[src/rtl/ctrl_pkg.sv]
// ---------------------------------------------------------------------------
// ctrl_pkg
// Constants shared by the control-module blocks (ck16 domain).
// Holds the boot data streamer state encoding and the byte-lane selection
// helpers used when packing SD-card bytes into 32-bit boot words.
// No ports: package only.
// ---------------------------------------------------------------------------
package ctrl_pkg;

   // Boot data streamer FSM states
   typedef enum logic [2:0] {
      ST_IDLE,
      ST_FILL,
      ST_OFFER,
      ST_WAIT_REQ_LOW,
      ST_DONE
   } bds_state_e;

   // Byte index of the last byte of a word, and the highest byte lane
   localparam logic [1:0] BDS_IDX_LAST = 2'd3;
   localparam logic [1:0] BDS_LANE_TOP = 2'd3;

   // Maps the running byte index onto a byte lane of the 32-bit word.
   // With first_msb set, byte 0 lands in [31:24]; otherwise in [7:0].
   function automatic logic [1:0] bds_lane(input logic [1:0] idx, input logic first_msb);
      return first_msb ? (BDS_LANE_TOP - idx) : idx;
   endfunction

endpackage

[src/rtl/boot_data_streamer_if.sv]
// ---------------------------------------------------------------------------
// boot_data_streamer_if
// Bundles the control, SD byte-stream and host boot-word signals of the
// boot data streamer.
//   slave  : the streamer side (receives start/abort/bytes/req, drives
//            byte_ready, host_bootdata, ack, rom_initialised, busy)
//   master : the environment side (the mirror image)
// ---------------------------------------------------------------------------
interface boot_data_streamer_if #(
   parameter int LEN_W = 17
);
   logic             start;
   logic             abort;
   logic [LEN_W-1:0] word_count;
   logic [7:0]       byte_data;
   logic             byte_valid;
   logic             byte_ready;
   logic [31:0]      host_bootdata;
   logic             host_bootdata_req;
   logic             host_bootdata_ack;
   logic             host_rom_initialised;
   logic             busy;

   modport slave (
      input  start, abort, word_count, byte_data, byte_valid, host_bootdata_req,
      output byte_ready, host_bootdata, host_bootdata_ack, host_rom_initialised, busy
   );

   modport master (
      output start, abort, word_count, byte_data, byte_valid, host_bootdata_req,
      input  byte_ready, host_bootdata, host_bootdata_ack, host_rom_initialised, busy
   );
endinterface

[src/rtl/boot_data_streamer_byte_packer.sv]
// ---------------------------------------------------------------------------
// byte_packer
// Assembles accepted bytes into a 32-bit word. A 2-bit index selects the
// byte lane; on the fourth byte the completed word is copied to word_out,
// which then holds until the next word completes.
// Ports:
//   clk, reset  : clock, asynchronous active-high reset
//   clear       : restart the index at byte 0 (partial word discarded)
//   accept      : a byte is transferred this cycle
//   byte_data   : the byte being transferred
//   word_done   : this accepted byte completes a word
//   word_out    : last completed word
// ---------------------------------------------------------------------------
module byte_packer
   import ctrl_pkg::*;
#(
   parameter bit FIRST_MSB = 1'b1
) (
   input  logic        clk,
   input  logic        reset,
   input  logic        clear,
   input  logic        accept,
   input  logic [7:0]  byte_data,
   output logic        word_done,
   output logic [31:0] word_out
);

   logic [1:0]  idx_q, idx_d;
   logic [31:0] buf_q, buf_d;
   logic [31:0] word_q, word_d;
   logic [1:0]  lane;

   // Lane write and index advance. The completed word is taken from buf_d
   // so the fourth byte is included in the same cycle it arrives.
   always_comb begin
      lane      = bds_lane(idx_q, FIRST_MSB);
      idx_d     = idx_q;
      buf_d     = buf_q;
      word_d    = word_q;
      word_done = 1'b0;
      if (clear) begin
         idx_d = '0;
      end else if (accept) begin
         buf_d[{lane, 3'b000} +: 8] = byte_data;
         idx_d = idx_q + 2'd1;
         if (idx_q == BDS_IDX_LAST) begin
            word_done = 1'b1;
            word_d    = buf_d;
         end
      end
   end

   always_ff @(posedge clk or posedge reset) begin
      if (reset) begin
         idx_q  <= '0;
         buf_q  <= '0;
         word_q <= '0;
      end else begin
         idx_q  <= idx_d;
         buf_q  <= buf_d;
         word_q <= word_d;
      end
   end

   assign word_out = word_q;

endmodule

[src/rtl/boot_data_streamer.sv]
// ---------------------------------------------------------------------------
// boot_data_streamer
// Streams word_count 32-bit boot words, packed from SD sector bytes, to the
// core ROM loader using a req/ack handshake. Each ack needs a fresh rising
// req, and host_rom_initialised rises once all words have been delivered.
// Ports:
//   clk, reset : ck16 clock, asynchronous active-high reset
//   bus        : boot_data_streamer_if.slave (control, byte stream, host)
// ---------------------------------------------------------------------------
module boot_data_streamer
   import ctrl_pkg::*;
#(
   parameter int LEN_W     = 17,
   parameter bit FIRST_MSB = 1'b1
) (
   input  logic                clk,
   input  logic                reset,
   boot_data_streamer_if.slave bus
);

   bds_state_e       state_q, state_d;
   logic [LEN_W-1:0] remaining_q, remaining_d;
   logic             fill_ready;
   logic             accept;
   logic             ack;
   logic             pack_clear;
   logic             word_done;
   logic [31:0]      word_out;

   // Handshake outputs are decoded from the state; abort suppresses them at
   // once so no byte or word is transferred in the cycle being cancelled.
   assign fill_ready = (state_q == ST_FILL) && !bus.abort;
   assign accept     = fill_ready && bus.byte_valid;
   assign ack        = (state_q == ST_OFFER) && bus.host_bootdata_req && !bus.abort;

   assign bus.byte_ready           = fill_ready;
   assign bus.host_bootdata_ack    = ack;
   assign bus.host_bootdata        = word_out;
   assign bus.host_rom_initialised = (state_q == ST_DONE) && !bus.start && !bus.abort;
   assign bus.busy                 = (state_q == ST_FILL) || (state_q == ST_OFFER) ||
                                     (state_q == ST_WAIT_REQ_LOW);

   byte_packer #(
      .FIRST_MSB (FIRST_MSB)
   ) u_packer (
      .clk       (clk),
      .reset     (reset),
      .clear     (pack_clear),
      .accept    (accept),
      .byte_data (bus.byte_data),
      .word_done (word_done),
      .word_out  (word_out)
   );

   // Next-state logic. remaining only decrements in OFFER where it is at
   // least 1, so it can never wrap; reaching 0 on an ack ends the transfer.
   always_comb begin
      state_d     = state_q;
      remaining_d = remaining_q;
      pack_clear  = 1'b0;
      case (state_q)
         ST_IDLE, ST_DONE: begin
            if (bus.start) begin
               pack_clear = 1'b1;
               if (bus.word_count == '0) begin
                  state_d = ST_DONE;
               end else begin
                  remaining_d = bus.word_count;
                  state_d     = ST_FILL;
               end
            end
         end
         ST_FILL: begin
            if (word_done) state_d = ST_OFFER;
         end
         ST_OFFER: begin
            if (ack) begin
               remaining_d = remaining_q - LEN_W'(1);
               state_d     = (remaining_q == LEN_W'(1)) ? ST_DONE : ST_WAIT_REQ_LOW;
            end
         end
         ST_WAIT_REQ_LOW: begin
            if (!bus.host_bootdata_req) state_d = ST_FILL;
         end
         default: state_d = ST_IDLE;
      endcase
      if (bus.abort) begin
         state_d    = ST_IDLE;
         pack_clear = 1'b1;
      end
   end

   always_ff @(posedge clk or posedge reset) begin
      if (reset) begin
         state_q     <= ST_IDLE;
         remaining_q <= '0;
      end else begin
         state_q     <= state_d;
         remaining_q <= remaining_d;
      end
   end

endmodule

[src/flat_wrapper.sv]
// flat-port wrapper written by rule: the top's interface ports become plain ports
module boot_data_streamer_flat import ctrl_pkg::*;
#(
   parameter int LEN_W     = 17,
   parameter bit FIRST_MSB = 1'b1
)
  (clk, reset, bus_start, bus_abort, bus_word_count, bus_byte_data, bus_byte_valid, bus_host_bootdata_req, bus_byte_ready, bus_host_bootdata, bus_host_bootdata_ack, bus_host_rom_initialised, bus_busy);
  boot_data_streamer_if #(.LEN_W(LEN_W)) bus_i ();
  input  logic clk;
  input  logic reset;
  input wire logic [$bits(bus_i.start)-1:0] bus_start;
  input wire logic [$bits(bus_i.abort)-1:0] bus_abort;
  input wire logic [$bits(bus_i.word_count)-1:0] bus_word_count;
  input wire logic [$bits(bus_i.byte_data)-1:0] bus_byte_data;
  input wire logic [$bits(bus_i.byte_valid)-1:0] bus_byte_valid;
  input wire logic [$bits(bus_i.host_bootdata_req)-1:0] bus_host_bootdata_req;
  output wire logic [$bits(bus_i.byte_ready)-1:0] bus_byte_ready;
  output wire logic [$bits(bus_i.host_bootdata)-1:0] bus_host_bootdata;
  output wire logic [$bits(bus_i.host_bootdata_ack)-1:0] bus_host_bootdata_ack;
  output wire logic [$bits(bus_i.host_rom_initialised)-1:0] bus_host_rom_initialised;
  output wire logic [$bits(bus_i.busy)-1:0] bus_busy;
  assign bus_i.start = bus_start;
  assign bus_i.abort = bus_abort;
  assign bus_i.word_count = bus_word_count;
  assign bus_i.byte_data = bus_byte_data;
  assign bus_i.byte_valid = bus_byte_valid;
  assign bus_i.host_bootdata_req = bus_host_bootdata_req;
  assign bus_byte_ready = bus_i.byte_ready;
  assign bus_host_bootdata = bus_i.host_bootdata;
  assign bus_host_bootdata_ack = bus_i.host_bootdata_ack;
  assign bus_host_rom_initialised = bus_i.host_rom_initialised;
  assign bus_busy = bus_i.busy;
  boot_data_streamer #(.LEN_W(LEN_W), .FIRST_MSB(FIRST_MSB)) u_core (.clk(clk), .reset(reset), .bus(bus_i));
endmodule
[config.mk]
export PLATFORM = ihp-sg13g2
export DESIGN_NAME = boot_data_streamer_flat
export DESIGN_NICKNAME = d
export VERILOG_FILES = /design/src/rtl/ctrl_pkg.sv /design/src/rtl/boot_data_streamer_if.sv /design/src/rtl/boot_data_streamer_byte_packer.sv /design/src/rtl/boot_data_streamer.sv /design/src/flat_wrapper.sv
export SDC_FILE = /design/constraint.sdc
export NUM_CORES = 1
export LEC_CHECK = 0
export BUFFER_PORTS_ARGS = -buffer_cell sg13g2_buf_2
export CAP_MARGIN = 20
export CORE_ASPECT_RATIO = 1.4
export CORE_MARGIN = 20
export CORE_UTILIZATION = 50
export DETAILED_ROUTE_END_ITERATION = 7
export MAX_ROUTING_LAYER = Metal4
export PLACE_DENSITY = 0.77
export SYNTH_ARGS = -nofsm -noshare
export SYNTH_HDL_FRONTEND = slang
export SYNTH_SLANG_ARGS = --single-unit
[constraint.sdc]
create_clock -name clk -period 1.95 [get_ports clk]
set_clock_uncertainty 0.05 [all_clocks]
set_input_delay 0.195 -clock clk [delete_from_list [all_inputs] [get_ports clk]]
set_output_delay 0.195 -clock clk [all_outputs]
set_load 0.02 [all_outputs]
* Yosys cells after proc, flatten, opt, wreduce, memory -nomap -nowiden
Index checks and enable logic that the tools add are counted.
Widths: inputs -> output; s select.
** Word-level totals
- Flip-flop bits (word level) :: 86
- Input port bits :: 31
** Operators by class
- Add/subtract/negate cells :: 4
- Equality and inequality tests :: 13
- Shift operators :: 2
- Muxes and demuxes :: 21
- Bitwise logic cells :: 1
- Reduce and logical (&&, ||, !) cells :: 19
** Operators with widths (count)
- $mux 17 :: 3
- $pmux 17 s2 :: 1
- $bwmux 32 :: 1
- $shift 8x7->32 const A :: 1
- $shiftx 8x7->32 :: 1
- $mux 3 :: 7
- $eq 17x1->1 const B :: 1
- $logic_not 17->1 :: 1
- $sub 17x1->17 const B :: 1
- $ne 3x3->1 const B :: 4
- $pmux 3 s4 :: 1
- $reduce_and 4->1 :: 2
- $neg 5->7 :: 1
- $eq 3x2->1 const B :: 2
- $logic_and 1x1->1 :: 6
- $mux 1 :: 6
- $ne 2x2->1 const B :: 3
- $mux 2 :: 2
- $reduce_bool 2->1 :: 2
- $eq 3x1->1 const B :: 1
- $eq 3x3->1 const B :: 1
- $logic_not 3->1 :: 1
- $reduce_and 3->1 :: 1
- $add 2x1->2 const B :: 1
- other kinds (7) :: 9

* Logic depth before layout (Yosys ltp)
Gate-level depths: netlist of the first run.
- Word-level depth :: 8
- Mapped depth :: 8

* Hierarchy
A second synthesis of the first run with hierarchy kept.
** Unflattened totals
- Cell total of the unflattened synthesis :: 338
- Area, all modules :: 7092.1 sq um
** By module, submodules not included
- byte_packer :: instances 1, cells an instance 134, area each 4213.0 sq um, sequential area each 2841.4 sq um
- boot_data_streamer :: instances 1, cells an instance 204, area each 2879.1 sq um, sequential area each 979.8 sq um

* Worst setup path after synthesis of the first run
No wires, ideal clock.
- Path type :: flip-flop to flip-flop
- Start :: register u_core.state_q[2]
- End :: register u_core.u_packer.buf_q[24]
- Setup time :: 122 ps
- Arrival :: 1064 ps
- Required time :: 1778 ps
- Setup slack :: 714 ps
- Cell stages (with the launch flop) :: 7
- Buffers on the path :: 0
- Clock period less this slack :: 1236 ps
- Cells stage by stage :: dfrbpq_1 > nor2_2 > nand3_1 > inv_4 > nand3b_1 > nor2_2 > mux2_1
** Between the ends
- Elaborated cells on any way between the ends :: 10
- Those cells by class :: 2 x eq/ne; 2 x mux; 1 x bitwise; 5 x reduce/logical
** RTL lines
- from (decl) :: line boot_data_streamer.sv:21 : bds_state_e state_q, state_d;
- from (signal assigned) :: line boot_data_streamer.sv:98 : state_q <= state_d;
- $eq 3x1->1 :: line boot_data_streamer.sv:32 : assign fill_ready = (state_q == ST_FILL) && !bus.abort;
- $logic_and 1x1->1 :: line boot_data_streamer.sv:32
- named net bus_byte_ready :: line flat_wrapper.sv:17 : output wire logic [$bits(bus_i.byte_ready)-1:0] bus_byte_ready;
- $logic_and 1x1->1 :: line boot_data_streamer.sv:33 : assign accept = fill_ready && bus.byte_valid;
- $reduce_and 2->1 (no line)
- to (signal assigned) :: line boot_data_streamer_byte_packer.sv:60 : buf_q <= buf_d;
- to (decl) :: line boot_data_streamer_byte_packer.sv:29 : logic [31:0] buf_q, buf_d;
The timed path passes the listed nets, and every way through them passes these cells.
A chain may end at the register's enable or synchronous reset.

* Worst setup path in the final report of the first run
- Start :: register u_core.state_q[1]
- End :: register u_core.remaining_q[7]
** Between the ends
- Word-level cells in the longest chain between the ends :: 5
- Elaborated cells on any way between the ends :: 12
- Those cells by class :: 5 x eq/ne; 1 x mux; 6 x reduce/logical
** RTL lines
- $eq 3x2->1 :: line boot_data_streamer.sv:34, boot_data_streamer.sv:61
- $logic_and 1x1->1 (2 in a row) :: line boot_data_streamer.sv:34 : assign ack = (state_q == ST_OFFER) && bus.host_bootdata_req && !bus.abort;
- $ne 2x2->1 (no line)
- $reduce_and 4->1 (no line)
- to (signal assigned) :: line boot_data_streamer.sv:99 : remaining_q <= remaining_d;
- to (decl) :: line boot_data_streamer.sv:22 : logic [LEN_W-1:0] remaining_q, remaining_d;
Parallel ways exist; a longest one is shown, timed or not.

==> qor.csv, run 1 <==
metric,value,unit
status,"finished, violations left",
violations,fanout limit,
viasPerCell,6.52,
finalInstanceArea,7870,um2
start_kind,flop,
synthTopCellsByArea,"dfrbpq_1 (57%), mux2_1 (16%), o21ai_1 (3.9%)",
fin_util,61.0,%
finish.net_count,462,
min_period,1.71,ns
endpoint_kind,flop,
rows,35,
initialDrtViolationCount,137,
avgRoutedWirePerCell,28.1,um
clk_pin_slew,0.03,ns
hold_viol_final,0,
grt_overflow,0,
clockBufferDepth,2,
taps,0,
synth_nets,353,
fin_tns_setup,0,ns
grt_pass1_vias,2903,
ys_seq_elements,78,
htree_levels,4,
synthFlopType,dfrbpq_1,
reg2reg_depth,7,
drv_fanout,1,
max-cap-violations,0,
whs,0.0232,ns
portBuffers,66,
critPathRequiredTime,2.10,ns
initial_core_util,51.9,%
irDropWorstVdd,3.94,mV
drv_slew,0,
critical_path.startpoint,u_core.state_q[1],
leakagePower,368,nW
dp_hpwl,9.53,mm
hp-class,primary input to flop,
ys_top_cells_by_count,"dfrbpq_1 (78), mux2_1 (59), o21ai_1 (29), inv_1 (18), a21oi_1 (17)",
relSlewSlack,77.4,%
area_delta_synth_final,17.5,%
finalSetupViolCount,0,
wl_metal2,6.71,mm
metal4_length,275,um
drc_errors,0,
reg2reg_to,u_core.remaining_q[7],
gp_congestion,0.634,
grt_max_degree,17,
ys_types,31,
ys_warn_count,1,
cp_data_arrival_time,1.86,ns
netlist_area,6700,um2
die_y,177,um
rrSetupSlack,0.24,ns
dieArea,24400,um2
synth.avg_cell_area,20.8,um2
dr_wl_metal3,5.12,mm
grt_pass1_wl,19.2,mm
dieWidth,138,um
vias,2812,
fin_crit_sh,87.7,%
cts_tree,done,
io_pins,67,
powerDensity,582,nW/um2
drt-total-wl,12.1,mm
synth_top_area_share,57.1,%
r2r-start,u_core.state_q[1],
clock_sinks,78,
tightestPinTransition,0.567,ns
crit_type,flop to flop,
antenna_left,0,
worstPathMaxFanout,8,
nFillCells,633,
core_area,12900,um2
clock-root-buffer,buf_4,
setup.worst_path.end,u_core.remaining_q[7],
fmax,585,MHz
antenna_found_initial,0,
synth_cells,322,
cts_buffers,17,
yosys.area.top_type,dfrbpq_1,
drive_gt1_share,22.5,%
yosysMostFrequentCell,dfrbpq_1,
power.total,4.58,mW
firstDrtPassIters,4,
rsz0062_at_grt,no,
postCtsSetupBuffers,0,
grtUsageTotal,9.86,%
place_area,7420,um2
n_antenna_cell,0,
clock_latency,0.33,ns
ys_seq_area_share,57.1,%
-- cell families (layout without fill, tap and decap cells) --
kind of cell	after synthesis	after routing	share of synthesized area, %
buffers and inverters	36	145	4.63
DFF	78	78	57.1
and+or+nand+nor	82	82	12.2
muxes	59	59	16.0
AOI/OAI and AO/OA	67	67	10.1
-- final cells by class --
class	count	area, um2	area share [%]
Sequential cell	78	3820	48.6
Timing Repair Buffer	106	965	12.3
Inverter	20	116	1.48
Multi-Input combinational cell	208	2560	32.6
Clock buffer	17	392	4.98
Clock inverter	2	10.9	0.138
-- critical path, stage by stage (launching register included) --
cell      delay, ns
dfrbpq_1       0.24
nor2_1         0.13
and4_1         0.14
a221oi_1       0.49
buf_2          0.24
buf_2          0.13
o21ai_1        0.06
a22oi_1        0.09
-- repair_timing --
action | CTS | global route
endpoints found under the hold margin | 2 | 0
gates resized for setup | 0 | 0
hold buffers | 3 | 0
-- layer usage --
metal	GRT usage, %	share of wire (%)
Metal5	-	0
Metal4	0	2.3
Metal3	10.5	42
Metal2	18.9	55
-- stage by stage --
| step | worst slack (ns) | cells |
|---|---|---|
| 3_3_place_gp | 0.403 | 408 |
| 4_1_cts | 0.278 | 431 |
| 5_1_grt | 0.161 | 431 |
| 6_report | 0.241 | 431 |
| 3_5_place_dp | 0.276 | 409 |
| 2_1_floorplan | 0.143 | 322 |
-- flip-flops by register name, summed over array words and instances, names as in the netlist --
| signal | cells |
|---|---|
| u_core.remaining_q | 17 |
| u_core.u_packer.idx_q | 2 |
| u_core.u_packer.word_out | 32 |
| u_core.u_packer.buf_q | 24 |
| u_core.state_q | 3 |
-- worst min-delay path by stage --
| stage | startpoint | to | slack (ns) | cells past startpoint |
|---|---|---|---|---|
| final | bus_word_count[0] | u_core.remaining_q[0] | 0.02 | 3 |
| after global placement | u_core.remaining_q[16] | u_core.remaining_q[16] | 0.24 | 2 |
| after detailed placement | u_core.remaining_q[16] | u_core.remaining_q[16] | 0.24 | 2 |
| after floorplan | bus_abort | u_core.u_packer.idx_q[0] | 0.20 | 1 |
| after global routing | bus_byte_data[1] | u_core.u_packer.word_out[1] | 0.01 | 2 |
| after CTS | bus_word_count[0] | u_core.remaining_q[0] | 0.01 | 3 |
-- cells in the final DEF (no fill, tap or decap), types with 8 or more instances in the layout --
cell,count
buf_2,71
buf_1,29
a21oi_1,17
buf_8,18
dfrbpq_1,78
nand2_1,9
o21ai_1,29
mux2_1,59
inv_1,20
a21o_1,11
nand3_1,8
nor2_1,13
-- power breakdown --
group / total (mW) / internal [mW] / switching [mW]
registers: 2.76 / 2.58 / 0.179
clock network: 1.02 / 0.620 / 0.396
logic: 0.799 / 0.365 / 0.434
total: 4.58 / 3.57 / 1.01
(Power assumes the default switching activity.)
==> run 2, diff against run 1 <==
- CORE_MARGIN: 20 -> 22
==> qor.csv, run 2 (synthesis gave the netlist of run 1 again) <==
metric,value,unit,change
cts_buffers,17,,unchanged
antenna_found_initial,0,,unchanged
start_kind,flop,,
taps,0,,unchanged
hold_viol_final,0,,unchanged
reg2reg_depth,7,,unchanged
clk_pin_slew,0.03,ns,about the same
layout_commonest_cell,dfrbpq_1,,
leakagePower,390,nW,+6.1%
n_antenna_cell,0,,unchanged
drv_slew,0,,unchanged
setup.worst_path.end,u_core.remaining_q[2],,
dieWidth,142,um,+2.9%
clock_latency,0.33,ns,about the same
status,"finished, violations left",,
grt_overflow,0,,unchanged
post_layout_nonfiller_instances,429,,-0.46%
endpoint_kind,flop,,
clock_sinks,78,,unchanged
cp_data_arrival_time,1.86,ns,about the same
rows,36,,+2.9%
path_depth,7,,unchanged
post_cts_resized,0,,unchanged
portBuffers,66,,unchanged
max-cap-violations,0,,unchanged
initial_core_util,50.5,%,-1.4 points
fin_crit_sh,86.8,%,-0.89 points
dieArea,25700,um2,+5.2%
rrSetupSlack,0.26,ns,+0.02 ns
p_sw,993,uW,-1.6%
worstPathMaxFanout,8,,unchanged
initialDrtViolationCount,175,,+28%
cp_cell_sequence,"nor2_1, and4_1, a221oi_1, buf_4, buf_1, a21oi_1, a21o_1",,
pwr-share-seq,60.9,%,+0.6 points
antenna_left,0,,unchanged
min_period,1.69,ns,-0.0174 ns
crit_type,flop to flop,,
gp_congestion,0.667,,+5.1%
wl_metal2,6.98,mm,+4.1%
grt_max_degree,17,,unchanged
place_ws,0.255,ns,-0.0208 ns
largest_register_ffs,32,,unchanged
metal4_length,308,um,+12%
dpl.cell_count,408,,-0.24%
clockPowerShare,22.3,%,about the same
violations,fanout limit,,
finalSetupViolCount,0,,unchanged
dp_hpwl,9.79,mm,+2.7%
grtUsageTotal,9.38,%,-0.48 points
tightestPinTransition,0.510,ns,-0.0569 ns
area_delta_synth_final,16.8,%,
switching_share,21.9,%,-0.15 points
drive_gt1_share,22.1,%,-0.36 points
grt_pass1_wl,19.5,mm,+1.7%
vias,2841,,+1.0%
slowest_stage,a221oi_1,,
dr_wl_metal3,5.12,mm,about the same
fin_tns_setup,0,ns,unchanged
hp-class,primary input to flop,,
drv_fanout,1,,unchanged
power_frac_comb,16.8,%,-0.6 points
highest_layer,Metal4,,
drt-total-wl,12.4,mm,+2.5%
r2r-start,u_core.state_q[1],,
critical_path.startpoint,u_core.state_q[1],,
irDropWorstVdd,4.46,mV,+13%
critical_path.top_delay_family,compound AO/OA/AOI/OAI gates,,
rsz0062_at_grt,no,,
whs,0.0221,ns,-0.00104 ns
viasPerCell,6.62,,+1.5%
cts_tree,done,,
reg2reg_to,u_core.remaining_q[2],,
power.total,4.54,mW,-0.94%
final_cell_mix,"dfrbpq_1 (78), buf_2 (70), mux2_1 (59), buf_1 (30), o21ai_1 (29)",,
drc_errors,0,,unchanged
htree_levels,4,,unchanged
crit_path_max_incr_delay,0.45,ns,-0.04 ns
clockBufferDepth,2,,unchanged
core_area,13300,um2,+2.9%
grt_pass1_vias,2950,,+1.6%
cp.buffers_inverters,2,,unchanged
clock-root-buffer,buf_4,,
powerDensity,580,nW/um2,-0.30%
critPathRequiredTime,2.12,ns,+0.02 ns
finish.net_count,460,,-0.43%
avgRoutedWirePerCell,28.9,um,+3.0%
worst_slack,0.258,ns,+0.0174 ns
intPower,3.54,mW,-0.75%
fmax,591,MHz,+1.0%
io_pins,67,,unchanged
firstDrtPassIters,4,,unchanged
die_y,181,um,+2.3%
relSlewSlack,79.7,%,+2.3 points
## run 2: changes by cell type in the layout (fill, tap and decap cells not counted)
cell | previous run | this run
buf_2 | 71 | 70
dlygate4sd3_1 | 3 | 2
buf_8 | 18 | 16
buf_4 | 2 | 3
buf_1 | 29 | 30
## run 2: metal layers
layer | vias to the layer above | GRT usage [%]
Metal1 | 1451 | -
Metal2 | 1312 | 18.1
Metal3 | 78 | 9.88
Metal4 | 0 | 0
Metal5 | - | -
## run 2: layout make-up
cell class,instances,area (um2)
Sequential cell,78,3820
Multi-Input combinational cell,208,2560
Inverter,20,116
Timing Repair Buffer,104,914
Clock buffer,17,392
Clock inverter,2,10.9
Fill cell,676,5440
## run 2: repair_timing
| action | 4_1_cts | 5_1_grt |
|---|---|---|
| setup endpoints to repair | 0 | 0 |
| hold buffers | 1 | 1 |
| endpoints found under the hold margin | 2 | 1 |
| setup buffers | 0 | 0 |
## run 2: power groups by stage
stage,Sequential (mW),Combinational (mW),Clock (mW)
6_report,2.76,0.761,1.01
2_1_floorplan,2.72,0.580,0
4_1_cts,2.76,0.758,1.03
3_3_place_gp,2.77,0.729,0
3_5_place_dp,2.78,0.751,0
5_1_grt,2.79,0.845,1.09
## run 2: how the worst min path moves through the flow
| stage | start | to | depth (start not counted) |
|---|---|---|---|
| 6_report | bus_word_count[0] | u_core.remaining_q[0] | 3 |
| 5_1_grt | bus_byte_data[3] | u_core.u_packer.word_out[3] | 2 |
| 2_1_floorplan | bus_abort | u_core.u_packer.idx_q[0] | 1 |
| 3_3_place_gp | u_core.remaining_q[14] | u_core.remaining_q[14] | 2 |
| 3_5_place_dp | u_core.remaining_q[16] | u_core.remaining_q[16] | 2 |
| 4_1_cts | bus_start | u_core.u_packer.idx_q[0] | 2 |
## run 2: tightest hold or removal path: cells and delay by family
kind | cells | cell delay [ns]
buffers and inverters | 1 | 0.06
AND/OR/NAND/NOR | 2 | 0.11
## run 2: stage by stage
step                      utilization [%]  cell area, um2
after detailed placement             55.7            7380
after CTS                            58.8            7800
after floorplan                         -            6700
after global placement               55.7            7380
final                                59.0            7820
after global routing                 59.0            7820
